This run uses the ASAP7 PDK with modified .lib files. The gates' delay, capacitance and power values were changed, so the results differ from those of the original ASAP7. The other PDK files (.lef, .gds, wire RC) are unchanged.

==> src/rtl/lampfpu_sqrt_arb.sv <==
// Round-robin front end that shares one multi-cycle lampFPU sqrt unit among N_REQ requesters.
// Operands are unpacked/classified at grant; an optional watchdog forces a qNaN response.
module lampfpu_sqrt_arb #(
   parameter int N_REQ   = 4,
   parameter int TIMEOUT = 64,
   parameter int ID_W    = $clog2(N_REQ)
) (
   input  logic                  clk,
   input  logic                  rst,
   input  logic [N_REQ-1:0]      req_i,
   input  logic [N_REQ-1:0]      invSqrt_req_i,
   input  logic [16*N_REQ-1:0]   op_req_i,
   output logic [N_REQ-1:0]      gnt_o,
   output logic                  busy_o,
   output logic                  rsp_valid_o,
   input  logic                  rsp_ready_i,
   output logic [ID_W-1:0]       rsp_id_o,
   output logic [15:0]           rsp_res_o,
   output logic                  rsp_timeout_o,
   output logic                  doSqrt_o,
   output logic                  invSqrt_o,
   output logic                  signum_op_o,
   output logic [7:0]            extExp_op_o,
   output logic [7:0]            extMant_op_o,
   output logic                  isZero_op_o,
   output logic                  isInf_op_o,
   output logic                  isSNAN_op_o,
   output logic                  isQNAN_op_o,
   input  logic                  valid_i,
   input  logic                  s_res_i,
   input  logic [7:0]            e_res_i,
   input  logic [6:0]            f_res_i
);

   // state  | meaning
   // S_IDLE | waiting for a request, grant is combinational
   // S_BUSY | doSqrt held high, waiting for valid_i or watchdog
   // S_RESP | result presented until rsp_ready_i
   typedef enum logic [1:0] {S_IDLE = 2'd0, S_BUSY = 2'd1, S_RESP = 2'd2} state_t;

   localparam int CNT_W = (TIMEOUT < 1) ? 1 : $clog2(TIMEOUT + 1);

   state_t            r_state, w_state_nxt;
   logic [ID_W-1:0]   r_ptr, r_id;
   logic [CNT_W-1:0]  r_wd_cnt;
   logic [15:0]       r_res;
   logic              r_to, r_inv, r_sign, r_zero, r_inf, r_snan, r_qnan;
   logic [7:0]        r_exp, r_mant;

   logic [N_REQ-1:0]  w_rot, w_gnt;
   logic [ID_W-1:0]   w_off, w_gnt_id;
   logic [ID_W:0]     w_sum;
   logic              w_any, w_wd_hit;
   logic [15:0]       w_op;
   logic [7:0]        w_e;
   logic [6:0]        w_f;

   // Rotate so bit 0 is the requester at the pointer; lowest set bit wins.
   assign w_rot = N_REQ'({req_i, req_i} >> r_ptr);

   always_comb begin
      w_any = 1'b0;
      w_off = '0;
      for (int k = N_REQ - 1; k >= 0; k--) begin
         if (w_rot[k]) begin
            w_any = 1'b1;
            w_off = ID_W'(k);
         end
      end
   end

   assign w_sum    = {1'b0, r_ptr} + {1'b0, w_off};
   assign w_gnt_id = (w_sum >= (ID_W+1)'(N_REQ)) ? ID_W'(w_sum - (ID_W+1)'(N_REQ)) : ID_W'(w_sum);
   assign w_gnt    = w_any ? (N_REQ'(1) << w_gnt_id) : '0;
   assign w_op     = op_req_i[w_gnt_id*16 +: 16];
   assign w_e      = w_op[14:7];
   assign w_f      = w_op[6:0];
   assign w_wd_hit = (TIMEOUT != 0) && (r_wd_cnt == CNT_W'(TIMEOUT - 1));

   always_ff @(posedge clk) begin
      if (rst) r_state <= S_IDLE;
      else     r_state <= w_state_nxt;
   end

   always_comb begin
      w_state_nxt = r_state;
      gnt_o       = '0;
      doSqrt_o    = 1'b0;
      rsp_valid_o = 1'b0;
      busy_o      = 1'b1;
      case (r_state)
         S_IDLE: begin
            busy_o = 1'b0;
            if (!rst) gnt_o = w_gnt;
            if (w_any) w_state_nxt = S_BUSY;
         end
         S_BUSY: begin
            doSqrt_o = 1'b1;
            if (valid_i || w_wd_hit) w_state_nxt = S_RESP;
         end
         S_RESP: begin
            rsp_valid_o = 1'b1;
            if (rsp_ready_i) w_state_nxt = S_IDLE;
         end
         default: w_state_nxt = S_IDLE;
      endcase
   end

   always_ff @(posedge clk) begin
      if (rst) begin
         r_ptr <= '0;  r_id <= '0;  r_wd_cnt <= '0;  r_res <= '0;  r_to <= 1'b0;
         r_inv <= 1'b0; r_sign <= 1'b0; r_exp <= '0; r_mant <= '0;
         r_zero <= 1'b0; r_inf <= 1'b0; r_snan <= 1'b0; r_qnan <= 1'b0;
      end else begin
         case (r_state)
            S_IDLE: if (w_any) begin
               r_ptr  <= (w_gnt_id == ID_W'(N_REQ - 1)) ? '0 : w_gnt_id + 1'b1;
               r_id   <= w_gnt_id;
               r_inv  <= invSqrt_req_i[w_gnt_id];
               r_sign <= w_op[15];
               r_exp  <= (w_e == 8'h00) ? 8'h01 : w_e;
               r_mant <= {w_e != 8'h00, w_f};
               r_zero <= (w_e == 8'h00) && (w_f == 7'h00);
               r_inf  <= (w_e == 8'hFF) && (w_f == 7'h00);
               r_qnan <= (w_e == 8'hFF) && w_f[6];
               r_snan <= (w_e == 8'hFF) && (w_f != 7'h00) && !w_f[6];
            end
            S_BUSY: begin
               r_wd_cnt <= r_wd_cnt + 1'b1;
               if (valid_i) begin
                  r_res <= {s_res_i, e_res_i, f_res_i};
                  r_to  <= 1'b0;
               end else if (w_wd_hit) begin
                  r_res <= 16'h7FC0;
                  r_to  <= 1'b1;
               end
            end
            S_RESP: if (rsp_ready_i) r_wd_cnt <= '0;
            default: ;
         endcase
      end
   end

   assign rsp_id_o      = r_id;
   assign rsp_res_o     = r_res;
   assign rsp_timeout_o = r_to;
   assign invSqrt_o     = r_inv;
   assign signum_op_o   = r_sign;
   assign extExp_op_o   = r_exp;
   assign extMant_op_o  = r_mant;
   assign isZero_op_o   = r_zero;
   assign isInf_op_o    = r_inf;
   assign isSNAN_op_o   = r_snan;
   assign isQNAN_op_o   = r_qnan;

endmodule
==> config.mk <==
export PLATFORM = asap7
export DESIGN_NAME = lampfpu_sqrt_arb
export DESIGN_NICKNAME = d
export VERILOG_FILES = /design/src/rtl/lampfpu_sqrt_arb.sv
export SDC_FILE = /design/constraint.sdc
export NUM_CORES = 1
export LEC_CHECK = 0
export BUFFER_PORTS_ARGS = -buffer_cell BUFx4_ASAP7_75t_R
export CAP_MARGIN = 20
export CELL_PAD_IN_SITES_DETAIL_PLACEMENT = 2
export CELL_PAD_IN_SITES_GLOBAL_PLACEMENT = 2
export CORE_MARGIN = 1.2
export CORE_UTILIZATION = 33
export CORNER = TC
export CTS_BUF_LIST = BUFx4_ASAP7_75t_R BUFx8_ASAP7_75t_R
export CTS_CLUSTER_SIZE = 28
export DETAILED_ROUTE_END_ITERATION = 12
export PLACE_DENSITY = 0.95
export SETUP_SLACK_MARGIN = 10.0
export SLEW_MARGIN = 20
export SYNTH_ARGS = -nofsm -noshare
export SYNTH_HDL_FRONTEND = slang
export SYNTH_SLANG_ARGS = --single-unit
export TC_NLDM_LIB_FILES = /design/modified/asap7sc7p5t_AO_RVT_TT_nldm_211120.lib /design/modified/asap7sc7p5t_INVBUF_RVT_TT_nldm_220122.lib /design/modified/asap7sc7p5t_OA_RVT_TT_nldm_211120.lib /design/modified/asap7sc7p5t_SIMPLE_RVT_TT_nldm_211120.lib /design/modified/asap7sc7p5t_SEQ_RVT_TT_nldm_220123.lib
export TNS_END_PERCENT = 20
==> constraint.sdc <==
# times in ps, capacitances in fF
create_clock -name clk -period 920 [get_ports clk]
set_clock_uncertainty 20 [all_clocks]
set_input_delay 92 -clock clk [delete_from_list [all_inputs] [get_ports clk]]
set_output_delay 92 -clock clk [all_outputs]
set_load 3 [all_outputs]
==> asap7_excerpts/config.mk <==
# Excerpt of asap7/config.mk
# The design's config.mk overrides what is set with ?=.
export DONT_USE_CELLS          = *x1p*_ASAP7* *xp*_ASAP7*
export DONT_USE_CELLS          += SDF* ICG*
export IO_PLACER_H             ?= M4
export IO_PLACER_V             ?= M5
export PLACE_DENSITY ?= 0.60
export MIN_ROUTING_LAYER       ?= M2
export MIN_CLK_ROUTING_LAYER   ?= M4
export MAX_ROUTING_LAYER       ?= M7
==> asap7_excerpts/tech.lef <==
# Excerpt of asap7/lef/asap7_tech_1x_201209.lef
LAYER M2
  TYPE ROUTING ;
  DIRECTION HORIZONTAL ;
  WIDTH 0.018 ;
  PITCH 0.045 0.036 ;
END M2
LAYER M3
  TYPE ROUTING ;
  DIRECTION VERTICAL ;
  PITCH 0.036 ;
  WIDTH 0.018 ;
END M3
LAYER M4
  TYPE ROUTING ;
  DIRECTION HORIZONTAL ;
  PITCH 0.048 ;
  WIDTH 0.024 ;
END M4
LAYER M5
  TYPE ROUTING ;
  DIRECTION VERTICAL ;
  PITCH 0.048 ;
  WIDTH 0.024 ;
END M5
LAYER M6
  TYPE ROUTING ;
  DIRECTION HORIZONTAL ;
  PITCH 0.064 ;
  WIDTH 0.032 ;
END M6
LAYER M7
  TYPE ROUTING ;
  DIRECTION VERTICAL ;
  PITCH 0.064 ;
  WIDTH 0.032 ;
  TYPE ROUTING ;
  DIRECTION VERTICAL ;
END M7
# Excerpt of asap7/lef/asap7sc7p5t_28_R_1x_220121a.lef
SITE asap7sc7p5t
  CLASS CORE ;
  SIZE 0.054 BY 0.270 ;
END asap7sc7p5t
==> asap7_excerpts/setRC.tcl <==
# Excerpt of asap7/setRC.tcl
# kohm/um and fF/um, for estimates until the routed wires are extracted.
set_layer_rc -layer M2 -resistance 4.62311E-02 -capacitance 1.84542E-01
set_layer_rc -layer M3 -resistance 3.63251E-02 -capacitance 1.53955E-01
set_layer_rc -layer M4 -resistance 2.03083E-02 -capacitance 1.89434E-01
set_layer_rc -layer M5 -resistance 1.93005E-02 -capacitance 1.71593E-01
set_layer_rc -layer M6 -resistance 1.18619E-02 -capacitance 1.76146E-01
set_layer_rc -layer M7 -resistance 1.25311E-02 -capacitance 1.47030E-01
set_wire_rc -signal -resistance 3.23151E-02 -capacitance 1.73323E-01
set_wire_rc -clock -resistance 5.13971E-02 -capacitance 1.44549E-01
==> asap7_excerpts/modified/cells.lib <==
/* modified .lib (not the original values) */
/* An excerpt, not the whole library; the values are the modified ones that the flow read. It holds,
   for a selection of cell families, the type with the most total area after synthesis of the first
   run. It also covers part of the worst setup path after layout of the first run. Delay tables are
   given for some arcs of that path, cut to the rows and columns near its slews and loads. Of an
   arc's conditions, only those that set its delay on the path are kept. The other tables are
   samples, cut to their first index points. Units and nominal conditions, the same in each file,
   are given once. Everything else is left out. */
/* /design/modified/asap7sc7p5t_AO_RVT_TT_nldm_211120.lib (modified) */
library (asap7sc7p5t_AO_RVT_TT_nldm_211120) {
  delay_model : table_lookup;
  capacitive_load_unit (1,ff);
  leakage_power_unit : "1pW";
  time_unit : "1ps";
  voltage_unit : "1V";
  input_threshold_pct_fall : 50;
  input_threshold_pct_rise : 50;
  nom_voltage : 0.7;
  output_threshold_pct_fall : 50;
  output_threshold_pct_rise : 50;
  slew_lower_threshold_pct_fall : 10;
  slew_lower_threshold_pct_rise : 10;
  slew_upper_threshold_pct_fall : 90;
  slew_upper_threshold_pct_rise : 90;
  lu_table_template (delay_template_7x7_x1) {
    variable_1 : input_net_transition;
    variable_2 : total_output_net_capacitance;
  }
  cell (AO21x1_ASAP7_75t_R) {
    area : 0.08748;
    leakage_power () {
      value : 122.546;
    }
    pin (Y) {
      direction : output;
      function : "(A1 * A2) + (B)";
      max_capacitance : 46.08;
    }
    pin (A1) {
      direction : input;
      capacitance : 0.617188;
    }
    pin (A2) {
      direction : input;
      capacitance : 0.632722;
    }
    pin (B) {
      direction : input;
      capacitance : 0.633518;
    }
  }
  cell (AOI221x1_ASAP7_75t_R) {
    area : 0.20412;
    pin (Y) {
      direction : output;
      function : "(!A1 * !B1 * !C) + (!A1 * !B2 * !C) + (!A2 * !B1 * !C) + (!A2 * !B2 * !C)";
      max_capacitance : 46.08;
      timing () {
        related_pin : "C";
        timing_sense : negative_unate;
        timing_type : combinational;
        when : "(A1 * !A2 * B1 * !B2)";
        cell_fall (delay_template_7x7_x1) {
          index_1 ("80, 160, 320");
          index_2 ("5.76, 11.52");
          values ( \
            "81.2306, 118.329", \
            "109.997, 155.155", \
            "149.674, 211.524" \
          );
        }
      }
    }
    pin (A1) {
      direction : input;
      capacitance : 0.979327;
    }
    pin (A2) {
      direction : input;
      capacitance : 0.927363;
    }
    pin (B1) {
      direction : input;
      capacitance : 0.978976;
    }
    pin (B2) {
      direction : input;
      capacitance : 0.933627;
    }
    pin (C) {
      direction : input;
      capacitance : 0.964872;
    }
  }
}
/* /design/modified/asap7sc7p5t_INVBUF_RVT_TT_nldm_220122.lib (modified) */
library (asap7sc7p5t_INVBUF_RVT_TT_nldm_211120) {
  lu_table_template (delay_template_7x7_x1) {
    variable_1 : input_net_transition;
    variable_2 : total_output_net_capacitance;
  }
  cell (BUFx2_ASAP7_75t_R) {
    area : 0.0729;
    leakage_power () {
      value : 111.869;
    }
    pin (Y) {
      direction : output;
      function : "A";
      max_capacitance : 92.16;
    }
    pin (A) {
      direction : input;
      capacitance : 0.603735;
    }
  }
  cell (BUFx4_ASAP7_75t_R) {
    area : 0.10206;
    pin (Y) {
      direction : output;
      function : "A";
      max_capacitance : 184.32;
      timing () {
        related_pin : "A";
        timing_sense : positive_unate;
        timing_type : combinational;
        cell_fall (delay_template_7x7_x1) {
          index_1 ("5, 10, 20, 40");
          index_2 ("2.88, 5.76");
          values ( \
            "41.9749, 47.8091", \
            "44.6306, 50.4309", \
            "50.356, 56.1763", \
            "62.2586, 68.0717" \
          );
        }
      }
    }
    pin (A) {
      direction : input;
      capacitance : 0.608789;
    }
  }
  cell (INVx1_ASAP7_75t_R) {
    area : 0.04374;
    leakage_power () {
      value : 43.485;
    }
    pin (Y) {
      direction : output;
      function : "!A";
      max_capacitance : 46.08;
      timing () {
        related_pin : "A";
        timing_sense : negative_unate;
        timing_type : combinational;
        cell_rise (delay_template_7x7_x1) {
          index_1 ("5, 10");
          index_2 ("0.72, 1.44");
          values ( \
            "7.87415, 11.219", \
            "9.91727, 13.2421" \
          );
        }
      }
    }
    pin (A) {
      direction : input;
      capacitance : 0.657124;
    }
  }
}
/* /design/modified/asap7sc7p5t_OA_RVT_TT_nldm_211120.lib (modified) */
library (asap7sc7p5t_OA_RVT_TT_nldm_211120) {
  lu_table_template (delay_template_7x7_x1) {
    variable_1 : input_net_transition;
    variable_2 : total_output_net_capacitance;
  }
  power_lut_template (power_template_7x7_x1) {
    variable_1 : input_transition_time;
    variable_2 : total_output_net_capacitance;
  }
  cell (OA211x2_ASAP7_75t_R) {
    area : 0.11664;
    leakage_power () {
      value : 131.51;
    }
    pin (Y) {
      direction : output;
      function : "(A1 * B * C) + (A2 * B * C)";
      max_capacitance : 92.16;
      internal_power () {
        related_pin : "C";
        when : "(!A1 * A2 * B)";
        rise_power (power_template_7x7_x1) {
          index_1 ("5, 10");
          index_2 ("1.44, 2.88, 5.76");
          values ( \
            "0.151434, 0.156409, 0.162764", \
            "0.149848, 0.154934, 0.161726" \
          );
        }
      }
    }
    pin (A1) {
      direction : input;
      capacitance : 0.624758;
    }
    pin (A2) {
      direction : input;
      capacitance : 0.661642;
    }
    pin (B) {
      direction : input;
      capacitance : 0.504079;
    }
    pin (C) {
      direction : input;
      capacitance : 0.517701;
    }
  }
  cell (OAI21x1_ASAP7_75t_R) {
    area : 0.11664;
    pin (Y) {
      direction : output;
      function : "(!A1 * !A2) + (!B)";
      max_capacitance : 46.08;
      timing () {
        related_pin : "A2";
        timing_sense : negative_unate;
        timing_type : combinational;
        cell_rise (delay_template_7x7_x1) {
          index_1 ("160, 320");
          index_2 ("11.52, 23.04, 46.08");
          values ( \
            "86.847, 131.809, 216.795", \
            "113.089, 167.17, 257.426" \
          );
        }
      }
    }
    pin (A1) {
      direction : input;
      capacitance : 1.42387;
    }
    pin (A2) {
      direction : input;
      capacitance : 1.2192;
    }
    pin (B) {
      direction : input;
      capacitance : 1.60088;
    }
  }
}
/* /design/modified/asap7sc7p5t_SIMPLE_RVT_TT_nldm_211120.lib (modified) */
library (asap7sc7p5t_SIMPLE_RVT_TT_nldm_211120) {
  lu_table_template (delay_template_7x7_x1) {
    variable_1 : input_net_transition;
    variable_2 : total_output_net_capacitance;
  }
  power_lut_template (power_template_7x7_x1) {
    variable_1 : input_transition_time;
    variable_2 : total_output_net_capacitance;
  }
  cell (AND2x2_ASAP7_75t_R) {
    area : 0.08748;
    leakage_power () {
      value : 101.854;
    }
    pin (Y) {
      direction : output;
      function : "(A * B)";
      max_capacitance : 92.16;
      timing () {
        related_pin : "B";
        timing_sense : positive_unate;
        timing_type : combinational;
        cell_fall (delay_template_7x7_x1) {
          index_1 ("20, 40, 80");
          index_2 ("1.44, 2.88, 5.76");
          values ( \
            "34.8527, 39.2734, 46.8661", \
            "44.0906, 48.6648, 56.234", \
            "57.1022, 61.9752, 69.9815" \
          );
        }
      }
    }
    pin (A) {
      direction : input;
      capacitance : 0.483326;
    }
    pin (B) {
      direction : input;
      capacitance : 0.526322;
    }
  }
  cell (NAND2x1_ASAP7_75t_R) {
    area : 0.08748;
    leakage_power () {
      value : 44.7054;
    }
    pin (Y) {
      direction : output;
      function : "(!A) + (!B)";
      max_capacitance : 46.08;
      timing () {
        related_pin : "A";
        timing_sense : negative_unate;
        timing_type : combinational;
        cell_rise (delay_template_7x7_x1) {
          index_1 ("5, 10, 20");
          index_2 ("0.72, 1.44, 2.88");
          values ( \
            "12.6601, 16.2764, 23.3298", \
            "14.7528, 18.4879, 25.5178", \
            "19.2159, 22.8805, 29.9975" \
          );
        }
      }
    }
    pin (A) {
      direction : input;
      capacitance : 1.27734;
    }
    pin (B) {
      direction : input;
      capacitance : 1.27753;
    }
  }
  cell (NOR2x1_ASAP7_75t_R) {
    area : 0.08748;
    leakage_power () {
      value : 50.8789;
    }
    pin (Y) {
      direction : output;
      function : "(!A * !B)";
      max_capacitance : 46.08;
      timing () {
        related_pin : "A";
        timing_sense : negative_unate;
        timing_type : combinational;
        cell_fall (delay_template_7x7_x1) {
          index_1 ("160, 320");
          index_2 ("0.72, 1.44");
          values ( \
            "38.3904, 46.2243", \
            "52.5727, 63.0705" \
          );
        }
      }
    }
    pin (A) {
      direction : input;
      capacitance : 1.51205;
    }
    pin (B) {
      direction : input;
      capacitance : 1.53594;
    }
  }
  cell (OR3x1_ASAP7_75t_R) {
    area : 0.08748;
    leakage_power () {
      value : 76.0656;
    }
    pin (Y) {
      direction : output;
      function : "(A) + (B) + (C)";
      max_capacitance : 46.08;
      timing () {
        related_pin : "A";
        timing_sense : positive_unate;
        timing_type : combinational;
        cell_rise (delay_template_7x7_x1) {
          index_1 ("5, 10");
          index_2 ("0.72, 1.44, 2.88");
          values ( \
            "15.4335, 18.9834, 25.7296", \
            "17.3773, 20.9205, 27.6774" \
          );
        }
      }
      internal_power () {
        related_pin : "C";
        rise_power (power_template_7x7_x1) {
          index_1 ("5, 10");
          index_2 ("0.72, 1.44, 2.88");
          values ( \
            "0.0937004, 0.0976208, 0.101003", \
            "0.0902457, 0.0940932, 0.0980893" \
          );
        }
      }
    }
    pin (A) {
      direction : input;
      capacitance : 0.709811;
    }
    pin (B) {
      direction : input;
      capacitance : 0.663674;
    }
    pin (C) {
      direction : input;
      capacitance : 0.664018;
    }
  }
}
/* /design/modified/asap7sc7p5t_SEQ_RVT_TT_nldm_220123.lib (modified) */
library (asap7sc7p5t_SEQ_RVT_TT_nldm_220123) {
  lu_table_template (delay_template_7x7) {
    variable_1 : input_net_transition;
    variable_2 : total_output_net_capacitance;
  }
  power_lut_template (passive_power_template_7x1) {
    variable_1 : input_transition_time;
  }
  cell (DFFHQNx1_ASAP7_75t_R) {
    area : 0.2916;
    leakage_power () {
      value : 218.25;
    }
    pin (QN) {
      direction : output;
      function : "IQN";
      max_capacitance : 46.08;
      timing () {
        related_pin : "CLK";
        timing_sense : non_unate;
        timing_type : rising_edge;
        cell_rise (delay_template_7x7) {
          index_1 ("40, 80, 160");
          index_2 ("5.76, 11.52");
          values ( \
            "82.5639, 105.976", \
            "89.9268, 113.333", \
            "99.9544, 123.354" \
          );
        }
      }
    }
    pin (CLK) {
      direction : input;
      capacitance : 0.693115;
      internal_power () {
        when : "(!D * !QN)";
        fall_power (passive_power_template_7x1) {
          index_1 ("5, 10");
          values ( \
            "0.424639, 0.4221" \
          );
        }
      }
    }
    pin (D) {
      direction : input;
      capacitance : 0.81588;
    }
    ff (IQN,IQNN) {
      clocked_on : "CLK";
      next_state : "!D";
    }
  }
}
Results with the modified .lib:
* Word-level counts from Yosys, hierarchy flattened *
Cells that the tools add are included.

storage, ports and cells
  flip-flop bits (word level) = 52
  logic and storage cells = 78

cells by class
  $add $sub $neg = 4
  $lt $le $gt $ge = 2
  equality and inequality tests = 8
  shift-type cells = 3
  multiplexer cells = 29
  reductions and logical operators = 18

operators with widths
  operator               number
  $shiftx A64 B7 Y16     1
  $mux W16               2
  $mux W2                9
  $pmux W7 S2            1
  $mux W4                3
  $mux W1                10
  $eq A8 B8 Y1 const B   1
  $logic_not A8 Y1       1
  $mux W8                1
  $reduce_bool A8 Y1     1
  $shr A8 B2 Y4          1
  $add A7 B1 Y7 const B  1
  $eq A7 B6 Y1 const B   1
  $logic_not A7 Y1       1
  $mux W7                1
  $reduce_bool A7 Y1     1
  $ne A2 B2 Y1 const B   3
  $pmux W2 S3            1
  $reduce_and A2 Y1      3
  $logic_and A1 B1 Y1    5
  $eq A2 B2 Y1 const B   2
  $reduce_bool A2 Y1     2
  $shl A1 B2 Y4 const A  1
  $add A2 B2 Y3          1
  other kinds (10)       10

* Longest topological paths before layout *
Gate-level depths: netlist of the first run.

  depth after elaboration = 12
  mapped depth = 12
  gate-level depth less buffers = 8

* Least setup slack after synthesis of the first run *
No wires, ideal clock.

  kind = in2reg
  from = in req_i[1]
  to = reg r_mant[7] (netlist: extMant_op_o[7])
  setup time = 6.8 ps
  data arrival time = 512.7 ps
  data required time = 893.2 ps
  slack = 380.5 ps
  stages on the path = 10
  path buffers = 2
  path through = BUFx2 -> OR2x2 -> OA222x2 -> AND2x4 -> AND2x2 -> BUFx2 -> AO222x2 -> OR4x1 -> OR3x1 -> OA211x2

on the way
  word-level cells in the longest chain between the ends = 10
  elaborated cells between the ends (all ways) = 16
  those cells by class = 2 x add/sub; 1 x order compare; 2 x shift; 9 x mux; 2 x reduce/logical

ends and longest elaborated chain
  element                                               line  source
  start: declaration                                    10    input logic [N_REQ-1:0] req_i,
  $shr A8 B2 Y4 (*)                                     59    assign w_rot = N_REQ'({req_i, req_i} >> r_ptr);
  $mux W2 (4 in series)                                 65    if (w_rot[k]) begin
  $add A2 B2 Y3                                         72    assign w_sum = {1'b0, r_ptr} + {1'b0, w_off};
  $ge A3 B3 Y1 / $sub A2 B1 Y2 (equally long branches)  73    assign w_gnt_id = (w_sum >= (ID_W+1)'(N_REQ)) ? ID_W'(w_sum - (ID_W+1)'(N_REQ)) : ID_W'(w_sum);
  $mux W2                                               73
  $shiftx A64 B7 Y16                                    75    assign w_op = op_req_i[w_gnt_id*16 +: 16];
  $reduce_bool A8 Y1                                    122   r_mant <= {w_e != 8'h00, w_f};
  end signal: assignment                                122
  end: declaration                                      48    logic [7:0] r_exp, r_mant;

Mark *: on every way between the ends. The rest lies on a longest branch, timed or not.
A chain may end at the register's enable or synchronous reset.

* Worst setup path after layout of the first run *
  from = reg r_ptr[1]
  to = out gnt_o[3]

on the way
  word-level cells in the longest chain between the ends = 12
  elaborated cells between the ends (all ways) = 17
  those cells by class = 2 x add/sub; 1 x order compare; 2 x shift; 12 x mux

ends and longest elaborated chain
  element                                               line  source
  start: declaration                                    44    logic [ID_W-1:0] r_ptr, r_id;
  start signal: assignment                              117   r_ptr <= (w_gnt_id == ID_W'(N_REQ - 1)) ? '0 : w_gnt_id + 1'b1;
  $shr A8 B2 Y4                                         59
  $mux W2 (4 in series)                                 65
  $add A2 B2 Y3                                         72
  $ge A3 B3 Y1 / $sub A2 B1 Y2 (equally long branches)  73
  $mux W2                                               73
  $shl A1 B2 Y4                                         74    assign w_gnt = w_any ? (N_REQ'(1) << w_gnt_id) : '0;
  $mux W4 (*)                                           74
  $mux W4 (*)                                           94    if (!rst) gnt_o = w_gnt;
  $mux W4 (*)                                           91    case (r_state)
  end: declaration                                      13    output logic [N_REQ-1:0] gnt_o,

Marks and branches as above.

* Use of the excerpt's cells after synthesis of the first run *
cells by type
  cell              number  area of all instances (sq um)
  DFFHQNx1          52      15.163
  OA211x2           36      4.199
  OR3x1             29      2.537
  AO21x1            28      2.449
  INVx1             55      2.406
  NAND2x1           26      2.274
  AND2x2            21      1.837
  BUFx2             21      1.531
  NOR2x1            11      0.962
  OAI21x1           4       0.467
  AOI221x1          2       0.408
  other types (22)  92      11.387
  all cells         377     45.621

* Cell delays on the worst setup path of the routed design of the first run *
With extracted wires. A load is pins plus wire; the timer also models wire resistance, so a delay can differ from the table's value at that load.

launch
  kind = reg2out
  launch clock arrival = 104.6 ps

arcs
  cell      timing arc  transitions   wire delay to the input (ps)  slew at the input (ps)  fanout  load (fF)  arc delay (ps)  arrival at the output (ps)
  DFFHQNx1  CLK -> QN   rise -> rise  0.0                           55.1                    11      9.26       98.8            203.4
  AOI221x1  C -> Y      rise -> fall  1.6                           93.2                    12      9.63       110.8           315.9
  OAI21x1   A2 -> Y     fall -> rise  1.2                           180.5                   29      20.29      123.9           440.9
  NOR2x1    A -> Y      rise -> fall  0.7                           197.9                   2       1.35       49.2            490.8
  AND2x2    B -> Y      fall -> fall  0.1                           52.3                    1       1.00       46.7            537.5
  BUFx4     A -> Y      fall -> fall  0.1                           14.1                    1       3.52       48.1            585.7

end of the path
  data arrival time = 586.2 ps
  data required time = 808.0 ps
  slack = 221.8 ps

Results with the modified .lib:
==> results.sh, run 1 <==
export IMPL_cts_root_buf="BUFx4"
export IMPL_areaGrowthSynthToFinish_pct=33.30
export IMPL_pwr_share_clk=0.187
export IMPL_drv_slew=0
export IMPL_clock_sinks=52
export IMPL_cts_buffers=5
export IMPL_cts_setup_buffers=0
export IMPL_gp_congestion=0.5311
export IMPL_nets=590
export IMPL_arrival_ps=586
export IMPL_clockBufferDepth=2
export IMPL_period_needed_ps=698.2
export IMPL_finalCritPeriodShare=0.7589
export IMPL_core_area_um2=132.3
export IMPL_die_h_um=14.16
export IMPL_viasPerCell=6.714
export IMPL_drt_total_wl_um=1358
export IMPL_switchingPower_w=0.00008554
export IMPL_fill_cells=887
export IMPL_clock_latency_ps=105
export IMPL_numPortBuffers=139
export IMPL_synth_seq_cells=52
export IMPL_grt_total_usage=0.08271
export IMPL_gr_usage_m3=0.1643
export IMPL_dpl_cell_count=573
export IMPL_synthesis_nets=469
export IMPL_dp_hpwl_um=1144
export IMPL_drt_iter0_drc=59
export IMPL_die_w_um=14.16
export IMPL_outcome="finished clean"
export IMPL_avgSynthCellArea_um2=0.1210
export IMPL_power_density_mw_per_mm2=3303
export IMPL_pin_count=140
export IMPL_post_cts_resized=0
export IMPL_use_m4=0.06660
export IMPL_die_area_um2=200.4
export IMPL_synth_main_ff_cell="DFFHQNx1"
export IMPL_setup_viol=0
export IMPL_crit_path_max_incr_delay_ps=124
export IMPL_synth_top_cell_by_area="DFFHQNx1"
export IMPL_cap_viol_max_count=0
export IMPL_tightest_slew_ps=217.7
export IMPL_total_power_w=0.0002008
export IMPL_comb_power_share=0.503
export IMPL_first_pass_iters=4
export IMPL_p_seq_frac=0.310
export IMPL_hold_viol_final=0
export IMPL_cp_end_kind="primary output"
export IMPL_ant_nets=0
export IMPL_crit_path_start_kind="flop"
export IMPL_vdd_drop_max_mv=1.300
export IMPL_final_util=0.4598
export IMPL_wl_per_cell_um=2.329
export IMPL_hold_ws_ps=10.47
export IMPL_grt_pass1_wl_um=2100
export IMPL_hp_class="in2reg"
export IMPL_path_cells="AOI221x1 -> OAI21x1 -> NOR2x1 -> AND2x2 -> BUFx4"
export IMPL_synth_area_leaders="DFFHQNx1 (33%), OA211x2 (9.2%), OR3x1 (5.6%), AO21x1 (5.4%), INVx1 (5.3%)"
export IMPL_r2r_setup_slack_ps=288
export IMPL_fin_cells=583
export IMPL_htreeDepth=2
export IMPL_tritoncts="done"
export IMPL_clkTransAtPathRegs_ps=57
export IMPL_yosysUniqueCellTypes=33
export IMPL_rsz0062_at_grt="false"
export IMPL_yosys_top_cells_count="INVx1 (55), DFFHQNx1 (52), OA211x2 (36)"
export IMPL_p_int_w=0.0001153
export IMPL_grt_ovfl_total=0
export IMPL_leakagePower_nw=47.60
export IMPL_synth_most_common_cell="INVx1"
export IMPL_vias=3914
export IMPL_swShare=0.4259
export IMPL_crit_fanout=29
export IMPL_grt_pass1_vias=4001
export IMPL_num_rows=42
export IMPL_max_freq_mhz=1432
export IMPL_drc=0
export IMPL_grt_max_degree=35
export IMPL_antennaDiodeCount=0
export IMPL_max_slew_margin=0.3198
export IMPL_cts_hold_buffers_added=0
export IMPL_tns_ps=0
export IMPL_worstSetupPathType="reg2out"
export IMPL_yosys_warnings=1
export IMPL_layout_drive_gt1_share=0.4950
export IMPL_syn_inst=377
export IMPL_synth_area_um2=45.62
export IMPL_critPathSlowestCell="OAI21x1"
export IMPL_required_ps=808
export IMPL_ys_seq_area_frac=0.3324
export IMPL_grt_busiest_layer="M3"
export IMPL_async_reset_ff_frac=0
export IMPL_start_util=0.3449
export IMPL_synth_top_area_share=0.3324
export IMPL_grt_util_m2=0.1572
[stage by stage]
step | area, um^2 | setup WS (ps)
global route | 60.81 | 189.7
detailed placement | 59.85 | 238.3
CTS | 60.58 | 221.1
floorplan | 45.62 | 380.5
global placement | 59.85 | 249.8
finish | 60.81 | 221.8
[worst paths after layout]
check / depth (start not counted) / to / from
worst max-delay path: 5 / gnt_o[3] / r_ptr[1]
worst min-delay path: 2 / rsp_res_o[7] / e_res_i[0]
worst max register to register: 7 / isZero_op_o / r_ptr[1]
worst min register to register: 2 / isSNAN_op_o / isSNAN_op_o
[sequential cells by signal, summed over array words and instances (netlist names)]
register and flops:
rsp_res_o 16, extExp_op_o 8, extMant_op_o 8, r_wd_cnt 7, r_ptr 2, r_state 2
rsp_id_o 2, invSqrt_o 1, isInf_op_o 1, isQNAN_op_o 1, isSNAN_op_o 1, isZero_op_o 1
rsp_timeout_o 1, signum_op_o 1
[worst max-delay path, delay by kind of cell (launching register included)]
family          cells  cell delay, ps
compound gates      2             235
buf+inv             1              48
flops               1              99
simple gates        2              96
[layer usage]
metal | up-vias | wire, um | part of all wire
M1 | 1570 | - | -
M2 | 2069 | 504 | 0.37
M7 | - | 0 | 0
M6 | 0 | 0 | 0
M5 | 0 | 36 | 0.027
M4 | 38 | 205 | 0.15
M3 | 237 | 613 | 0.45
[cell families after synthesis]
| kind of cell | Yosys count | share of synthesized area |
|---|---|---|
| AOI/OAI and AO/OA | 131 | 0.3397 |
| DFF | 52 | 0.3324 |
| buffers and inverters | 85 | 0.1112 |
| and+or+nand+nor | 109 | 0.2167 |
[power by group through the flow]
stage	combinational [W]	sequential (W)	clock, W
floorplan	0.0000798	0.0000627	0
global placement	0.0000995	0.0000643	0
detailed placement	0.000101	0.0000645	0
CTS	0.000101	0.0000623	0.0000382
global route	0.000106	0.0000627	0.0000402
finish	0.000101	0.0000622	0.0000376
[layout make-up]
class                      count  area, um^2  area share
clock buffer                   5      0.5103    0.008391
clock inverter                 3      0.2187    0.003596
inverter                      55       2.406     0.03956
multi-input combinational    240       25.38      0.4174
sequential                    52       15.16      0.2493
tap                           84       2.449     0.04028
timing repair buffer         144       14.68      0.2414
[cell usage in the layout (no fill, tap or decap), types with 3 or more instances in the layout]
master    count
OA21x2       19
OAI21x1       4
OR3x1        29
AO222x2      10
BUFx3         3
NAND2x1      26
OR4x1         3
DFFHQNx1     52
AO21x1       28
OR2x2         5
AND2x2       21
INVx1        56
BUFx4       144
NOR2x1       11
AND3x1        8
OA211x2      36
AOI21x1      14
AO221x1       9
No activity file was read; power rests on OpenSTA's default activity.
==> inputs of run 2 (changes only) <==
Settings changed: ABC_AREA set to 1, CORE_UTILIZATION 33 to 32, PLACE_DENSITY 0.95 to 0.94.
Clock period 920 ps to 670 ps, I/O delays scaled along.
Results with the modified .lib:
==> run 2 against run 1 <==
Effect of this change:
- the run now ends with setup timing unresolved
- total power grew to 4.6 times the previous value
- first-iteration DRC count grew 1.7%
- sequential power grew 77%
- cell count grew 31%
- critical endpoint is now gnt_o[0]
- largest cell class unchanged
- largest power group unchanged
- highest routed layer unchanged
==> results.sh, run 2 <==
export IMPL_die_w_um=15.67
export IMPL_tightest_slew_ps=184.0
export IMPL_outcome="finished with violations"
export IMPL_hold_viol_final=0
export IMPL_drc=0
export IMPL_power_density_mw_per_mm2=12030
export IMPL_synth_area_um2=56.38
export IMPL_yosys_top_cells_count="INVx1 (118), OAI21x1 (65), DFFHQNx1 (52)"
export IMPL_async_reset_ff_frac=0
export IMPL_total_power_w=0.0009297
export IMPL_drt_total_wl_um=1827
export IMPL_grt_pass1_vias=5055
export IMPL_required_ps=583
export IMPL_cp_end_kind="primary output"
export IMPL_critPathSlowestCell="DFFHQNx1"
export IMPL_yosys_warnings=1
export IMPL_synth_top_area_share=0.2689
export IMPL_fin_ws_ps=-15.33
export IMPL_largest_register_ffs=16
export IMPL_cts_root_buf="BUFx4"
export IMPL_max_freq_mhz=1459
export IMPL_grt_total_usage=0.08875
export IMPL_crit_path_max_incr_delay_ps=79
export IMPL_core_area_um2=171.5
export IMPL_r2r_cells=20
export IMPL_arrival_ps=598
export IMPL_crit_path_start_kind="flop"
export IMPL_grt_ovfl_total=0
export IMPL_pin_count=140
export IMPL_num_rows=48
export IMPL_synthesis_nets=594
export IMPL_synth_seq_cells=52
export IMPL_die_area_um2=245.6
export IMPL_rsz0062_at_grt="true"
export IMPL_synth_most_common_cell="INVx1"
export IMPL_path_cells="BUFx12f -> NAND2x2 -> INVx3 -> OAI21x1 -> OAI21x1 -> BUFx6f -> NOR2x2 -> NAND3x1 -> AOI21x1 -> NOR2x2 -> NOR2x1 -> AND3x1 -> BUFx6f"
export IMPL_setup_viol=6
export IMPL_period_needed_ps=685.3
export IMPL_layout_common_cells="BUFx4 (140), INVx1 (112), OAI21x1 (65)"
export IMPL_crit_fanout=7
export IMPL_clockBufferDepth=2
export IMPL_tritoncts="done"
export IMPL_max_slew_margin=0.4252
export IMPL_gp_congestion=0.5526
export IMPL_nets=756
export IMPL_drt_iter0_drc=60
export IMPL_drv_slew=0
export IMPL_dp_hpwl_um=1349
export IMPL_hold_ws_ps=3.617
export IMPL_grt_max_degree=29
export IMPL_yosysUniqueCellTypes=32
export IMPL_worstSetupPathType="reg2out"
export IMPL_numPortBuffers=139
export IMPL_ys_seq_area_frac=0.2689
export IMPL_ant_nets=0
export IMPL_die_h_um=15.67
export IMPL_clock_latency_ps=107
export IMPL_cap_viol_max_count=0
export IMPL_vdd_drop_max_mv=3.304
export IMPL_leakagePower_nw=59.49
export IMPL_first_pass_iters=3
export IMPL_hp_class="in2reg"
export IMPL_finalCritPeriodShare=1.023
export IMPL_antennaDiodeCount=0
export IMPL_wl_per_cell_um=2.401
export IMPL_synth_main_ff_cell="DFFHQNx1"
export IMPL_vias=4920
export IMPL_violations="setup timing"
export IMPL_syn_inst=502
export IMPL_synth_area_leaders="DFFHQNx1 (27%), OAI21x1 (13%), INVx1 (9.2%), OA21x2 (6.7%), NAND2x1 (4.8%)"
export IMPL_synth_top_cell_by_area="DFFHQNx1"
export IMPL_areaGrowthSynthToFinish_pct=37.06
export IMPL_viasPerCell=6.465
export IMPL_clkTransAtPathRegs_ps=60
export IMPL_cts_buffers=5
export IMPL_start_util=0.3288
export IMPL_whs_path_depth=2
export IMPL_avgSynthCellArea_um2=0.1123
export IMPL_htreeDepth=2
export IMPL_final_common_cell="BUFx4"
export IMPL_grt_pass1_wl_um=2785
export IMPL_layout_drive_gt1_share=0.4226
export IMPL_clock_sinks=52
## run 2: cell types whose count changed after synthesis, sizes merged, moves of 18 or more
cell | previous run | this run
NOR2 | 11 | 35
OA211 | 36 | 3
OA21 | 19 | 37
INV | 55 | 125
OAI21 | 4 | 65
OR3 | 29 | 5
## run 2: logic make-up after synthesis
group | after synthesis | synth area share
AOI/OAI and AO/OA | 181 | 0.3713
buffers and inverters | 152 | 0.1497
and+or+nand+nor | 117 | 0.2100
DFF | 52 | 0.2689
## run 2: worst paths after layout
kind / from / slack, ps / to
setup / recovery: r_ptr[0] / -15 / gnt_o[0]
setup reg to reg: r_ptr[0] / -6 / isSNAN_op_o
hold / removal: rst / 4 / rsp_id_o[0]
hold reg to reg: rsp_timeout_o / 50 / rsp_timeout_o
## run 2: power breakdown
group          switching (W)  internal, W
registers          0.0000119    0.0000985
logic               0.000496     0.000269
clock network      0.0000405    0.0000135
total               0.000549     0.000381
## run 2: final cells by class
| type | instances | area (um^2) |
|---|---|---|
| Tap cell | 96 | 2.799 |
| Clock buffer | 5 | 0.5103 |
| Timing Repair Buffer | 182 | 19.32 |
| Clock inverter | 3 | 0.2624 |
| Inverter | 125 | 5.803 |
| Fill cell | 1130 | 94.19 |
| Multi-Input combinational cell | 298 | 33.42 |
| Sequential cell | 52 | 15.16 |
## run 2: timing repair
action / 4_1_cts / 5_1_grt
pin swaps: 19 / 17
hold buffers: 2 / 0
gates resized for setup: 44 / 5
endpoints found under the hold margin: 2 / 0
endpoints found under the setup margin: 10 / 10
cloned: 2 / 0
setup buffers: 18 / 5
## run 2: layer usage
layer	track usage	vias up	routed length, um	part of all wire
M1	-	1942	-	-
M2	0.1827	2668	698	0.38
M3	0.1899	264	894	0.49
M4	0.04089	46	192	0.11
M5	0.01447	0	41	0.022
M6	0	0	0	0
M7	0	-	0	0
## run 2: through the flow
stage / instance area, um^2 / worst slack (ps) / std cells / utilization / setup TNS, ps
6_report: 77.27 / -15.33 / 761 / 0.4507 / -55.34
5_1_grt: 77.27 / -34.91 / 761 / 0.4507 / -216.0
4_1_cts: 76.71 / -6.485 / 756 / 0.4474 / -8.994
3_5_place_dp: 72.39 / -0.9638 / 726 / 0.4222 / -1.321
3_3_place_gp: 72.39 / 11.06 / 726 / 0.4222 / 0
2_1_floorplan: 56.38 / 12.34 / 502 / - / 0
## run 2: worst max-delay path: cells and delay by family (launching register included)
family                 cells  cell delay [ps]
AO/OA/AOI/OAI              3               78
buffers and inverters      4              144
flip-flops                 1               79
AND/OR/NAND/NOR            6              181
==> inputs of run 3 (changes only) <==
Settings changed: CORE_UTILIZATION 32 to 31, CTS_BUF_LIST BUFx4_ASAP7_75t_R BUFx8_ASAP7_75t_R to BUFx4_ASAP7_75t_R BUFx8_ASAP7_75t_R BUFx16f_ASAP7_75t_R, PLACE_DENSITY 0.94 to 0.92.
Results with the modified .lib:
==> run 3 against run 2 <==
Effect of this change:
- the flow still finishes with violations (setup timing)
- maximum frequency grew 0.46%
- die area grew 2.7%
- total power shrank 5.6%
- largest power group unchanged
- clock power shrank 4.4%
- global-route usage shrank 0.61 points
- via count shrank 3.8%
- non-clock buffer count shrank 14
==> results.sh, run 3 (synthesized netlist as in run 2, its figures left out) <==
export IMPL_swShare=0.5957
export IMPL_layout_common_cells="BUFx4 (142), INVx1 (115), OAI21x1 (65)"
export IMPL_num_rows=49
export IMPL_grt_pass1_vias=4903
export IMPL_clkTransAtPathRegs_ps=57
export IMPL_arrival_ps=595
export IMPL_start_util=0.3182
export IMPL_gp_congestion=0.5638
export IMPL_dp_hpwl_um=1394
export IMPL_drt_total_wl_um=1703
export IMPL_grt_ovfl_total=0
export IMPL_violations="setup timing"
export IMPL_hold_viol_final=0
export IMPL_hp_class="in2reg"
export IMPL_clock_sinks=52
export IMPL_power_density_mw_per_mm2=11620
export IMPL_hold_ws_ps=7.085
export IMPL_cap_viol_max_count=0
export IMPL_worstSetupPathType="reg2out"
export IMPL_comb_power_share=0.815
export IMPL_cp_num_buf_inv=3
export IMPL_viasPerCell=6.322
export IMPL_drc=0
export IMPL_clockBufferDepth=2
export IMPL_fin_ws_ps=-12.19
export IMPL_first_pass_iters=4
export IMPL_tritoncts="done"
export IMPL_die_area_um2=252.4
export IMPL_nets=742
export IMPL_core_area_um2=177.2
export IMPL_leakagePower_nw=56.69
export IMPL_wl_per_cell_um=2.274
export IMPL_max_slew_margin=0.4220
export IMPL_largest_register_ffs=16
export IMPL_max_freq_mhz=1466
export IMPL_setup_viol=5
export IMPL_cts_buffers=5
export IMPL_switchingPower_w=0.0005227
export IMPL_grt_pass1_wl_um=2645
export IMPL_layout_drive_gt1_share=0.4009
export IMPL_critPathSlowestCell="DFFHQNx1"
export IMPL_crit_fanout=7
export IMPL_pin_count=140
export IMPL_numPortBuffers=139
export IMPL_wl_m4_um=164
export IMPL_clock_latency_ps=105
export IMPL_p_seq_frac=0.126
export IMPL_drt_iter0_drc=86
export IMPL_antennaDiodeCount=0
export IMPL_pre_cts_ws_ps=-21.94
export IMPL_crit_path_max_incr_delay_ps=78
export IMPL_grt_max_degree=28
export IMPL_period_needed_ps=682.2
export IMPL_cts_root_buf="BUFx4"
export IMPL_vdd_drop_max_mv=3.204
export IMPL_cp_end_kind="primary output"
export IMPL_grt_total_usage=0.08266
export IMPL_finalCritPeriodShare=1.018
export IMPL_die_w_um=15.89
export IMPL_rsz0062_at_grt="true"
export IMPL_vias=4735
export IMPL_areaGrowthSynthToFinish_pct=33.95
export IMPL_htreeDepth=2
export IMPL_fill_cells=1146
export IMPL_crit_path_start_kind="flop"
export IMPL_outcome="finished with violations"
export IMPL_critical_path_top_delay_family="simple AND/OR/NAND/NOR gates"
export IMPL_drv_slew=0
export IMPL_place_area_um2=72.16
export IMPL_wl_m2_um=677
export IMPL_path_cells="BUFx12f -> OR2x6 -> NAND2x2 -> OAI21x1 -> OAI21x1 -> NAND3x2 -> BUFx6f -> AOI21x1 -> NOR2x2 -> NOR2x1 -> AND3x1 -> BUFx6f"
export IMPL_wl_m3_um=809
export IMPL_die_h_um=15.89
export IMPL_final_util=0.4263
export IMPL_tightest_slew_ps=185.0
export IMPL_ant_nets=0
export IMPL_required_ps=583
export IMPL_fin_area_um2=75.52
export IMPL_final_common_cell="BUFx4"
export IMPL_pwr_share_clk=0.059
export IMPL_p_int_w=0.0003547
run 3: changes by cell type in the layout (fill, tap and decap cells not counted), sizes merged:
cell / before / now
CKINVDC: 0 / 1
BUF: 187 / 173
INV: 128 / 127
run 3: layout make-up:
class,instances,area (um^2),area share
clock inverter,3,0.4082,0.005405
multi-input combinational,298,33.29,0.4407
timing repair buffer,168,17.51,0.2319
tap,98,2.858,0.03784
clock buffer,5,0.5103,0.006757
inverter,125,5.788,0.07664
sequential,52,15.16,0.2008
run 3: power groups by stage:
stage	clock network, W	registers, W	logic (W)
6_report	0.0000517	0.000110	0.000716
5_1_grt	0.0000553	0.000112	0.000748
4_1_cts	0.0000529	0.000110	0.000707
3_5_place_dp	0	0.000113	0.000673
3_3_place_gp	0	0.000112	0.000662
2_1_floorplan	0	0.000111	0.000581
run 3: final timing paths:
kind | cells past startpoint | startpoint | to | slack, ps
worst max-delay path | 12 | r_ptr[0] | gnt_o[0] | -12
worst min-delay path | 2 | rst | rsp_id_o[0] | 7
worst max register to register | 17 | r_ptr[0] | isSNAN_op_o | -6
worst min register to register | 1 | rsp_timeout_o | rsp_timeout_o | 50
run 3: routing by layer:
metal / up-vias / global-route usage / share of wire
M1: 1914 / - / -
M2: 2521 / 0.1766 / 0.40
M3: 244 / 0.1718 / 0.48
M4: 56 / 0.03440 / 0.096
M5: 0 / 0.01692 / 0.030
M6: 0 / 0 / 0
M7: - / 0 / 0
run 3: what timing repair did:
action,in CTS,in global routing
pin swaps,5,6
gates cloned,1,0
endpoints found under the hold margin,2,0
resized for setup,20,6
hold buffers,2,0
setup buffers,9,3
setup endpoints to repair,10,10
run 3: stage by stage:
| step | power (W) | instances | TNS, ps |
|---|---|---|---|
| floorplan | 0.0006922 | 502 | 0 |
| global placement | 0.0007741 | 726 | -8.576 |
| detailed placement | 0.0007860 | 726 | -66.21 |
| CTS | 0.0008702 | 746 | -43.89 |
| global route | 0.0009151 | 749 | -244.5 |
| finish | 0.0008774 | 749 | -30.15 |
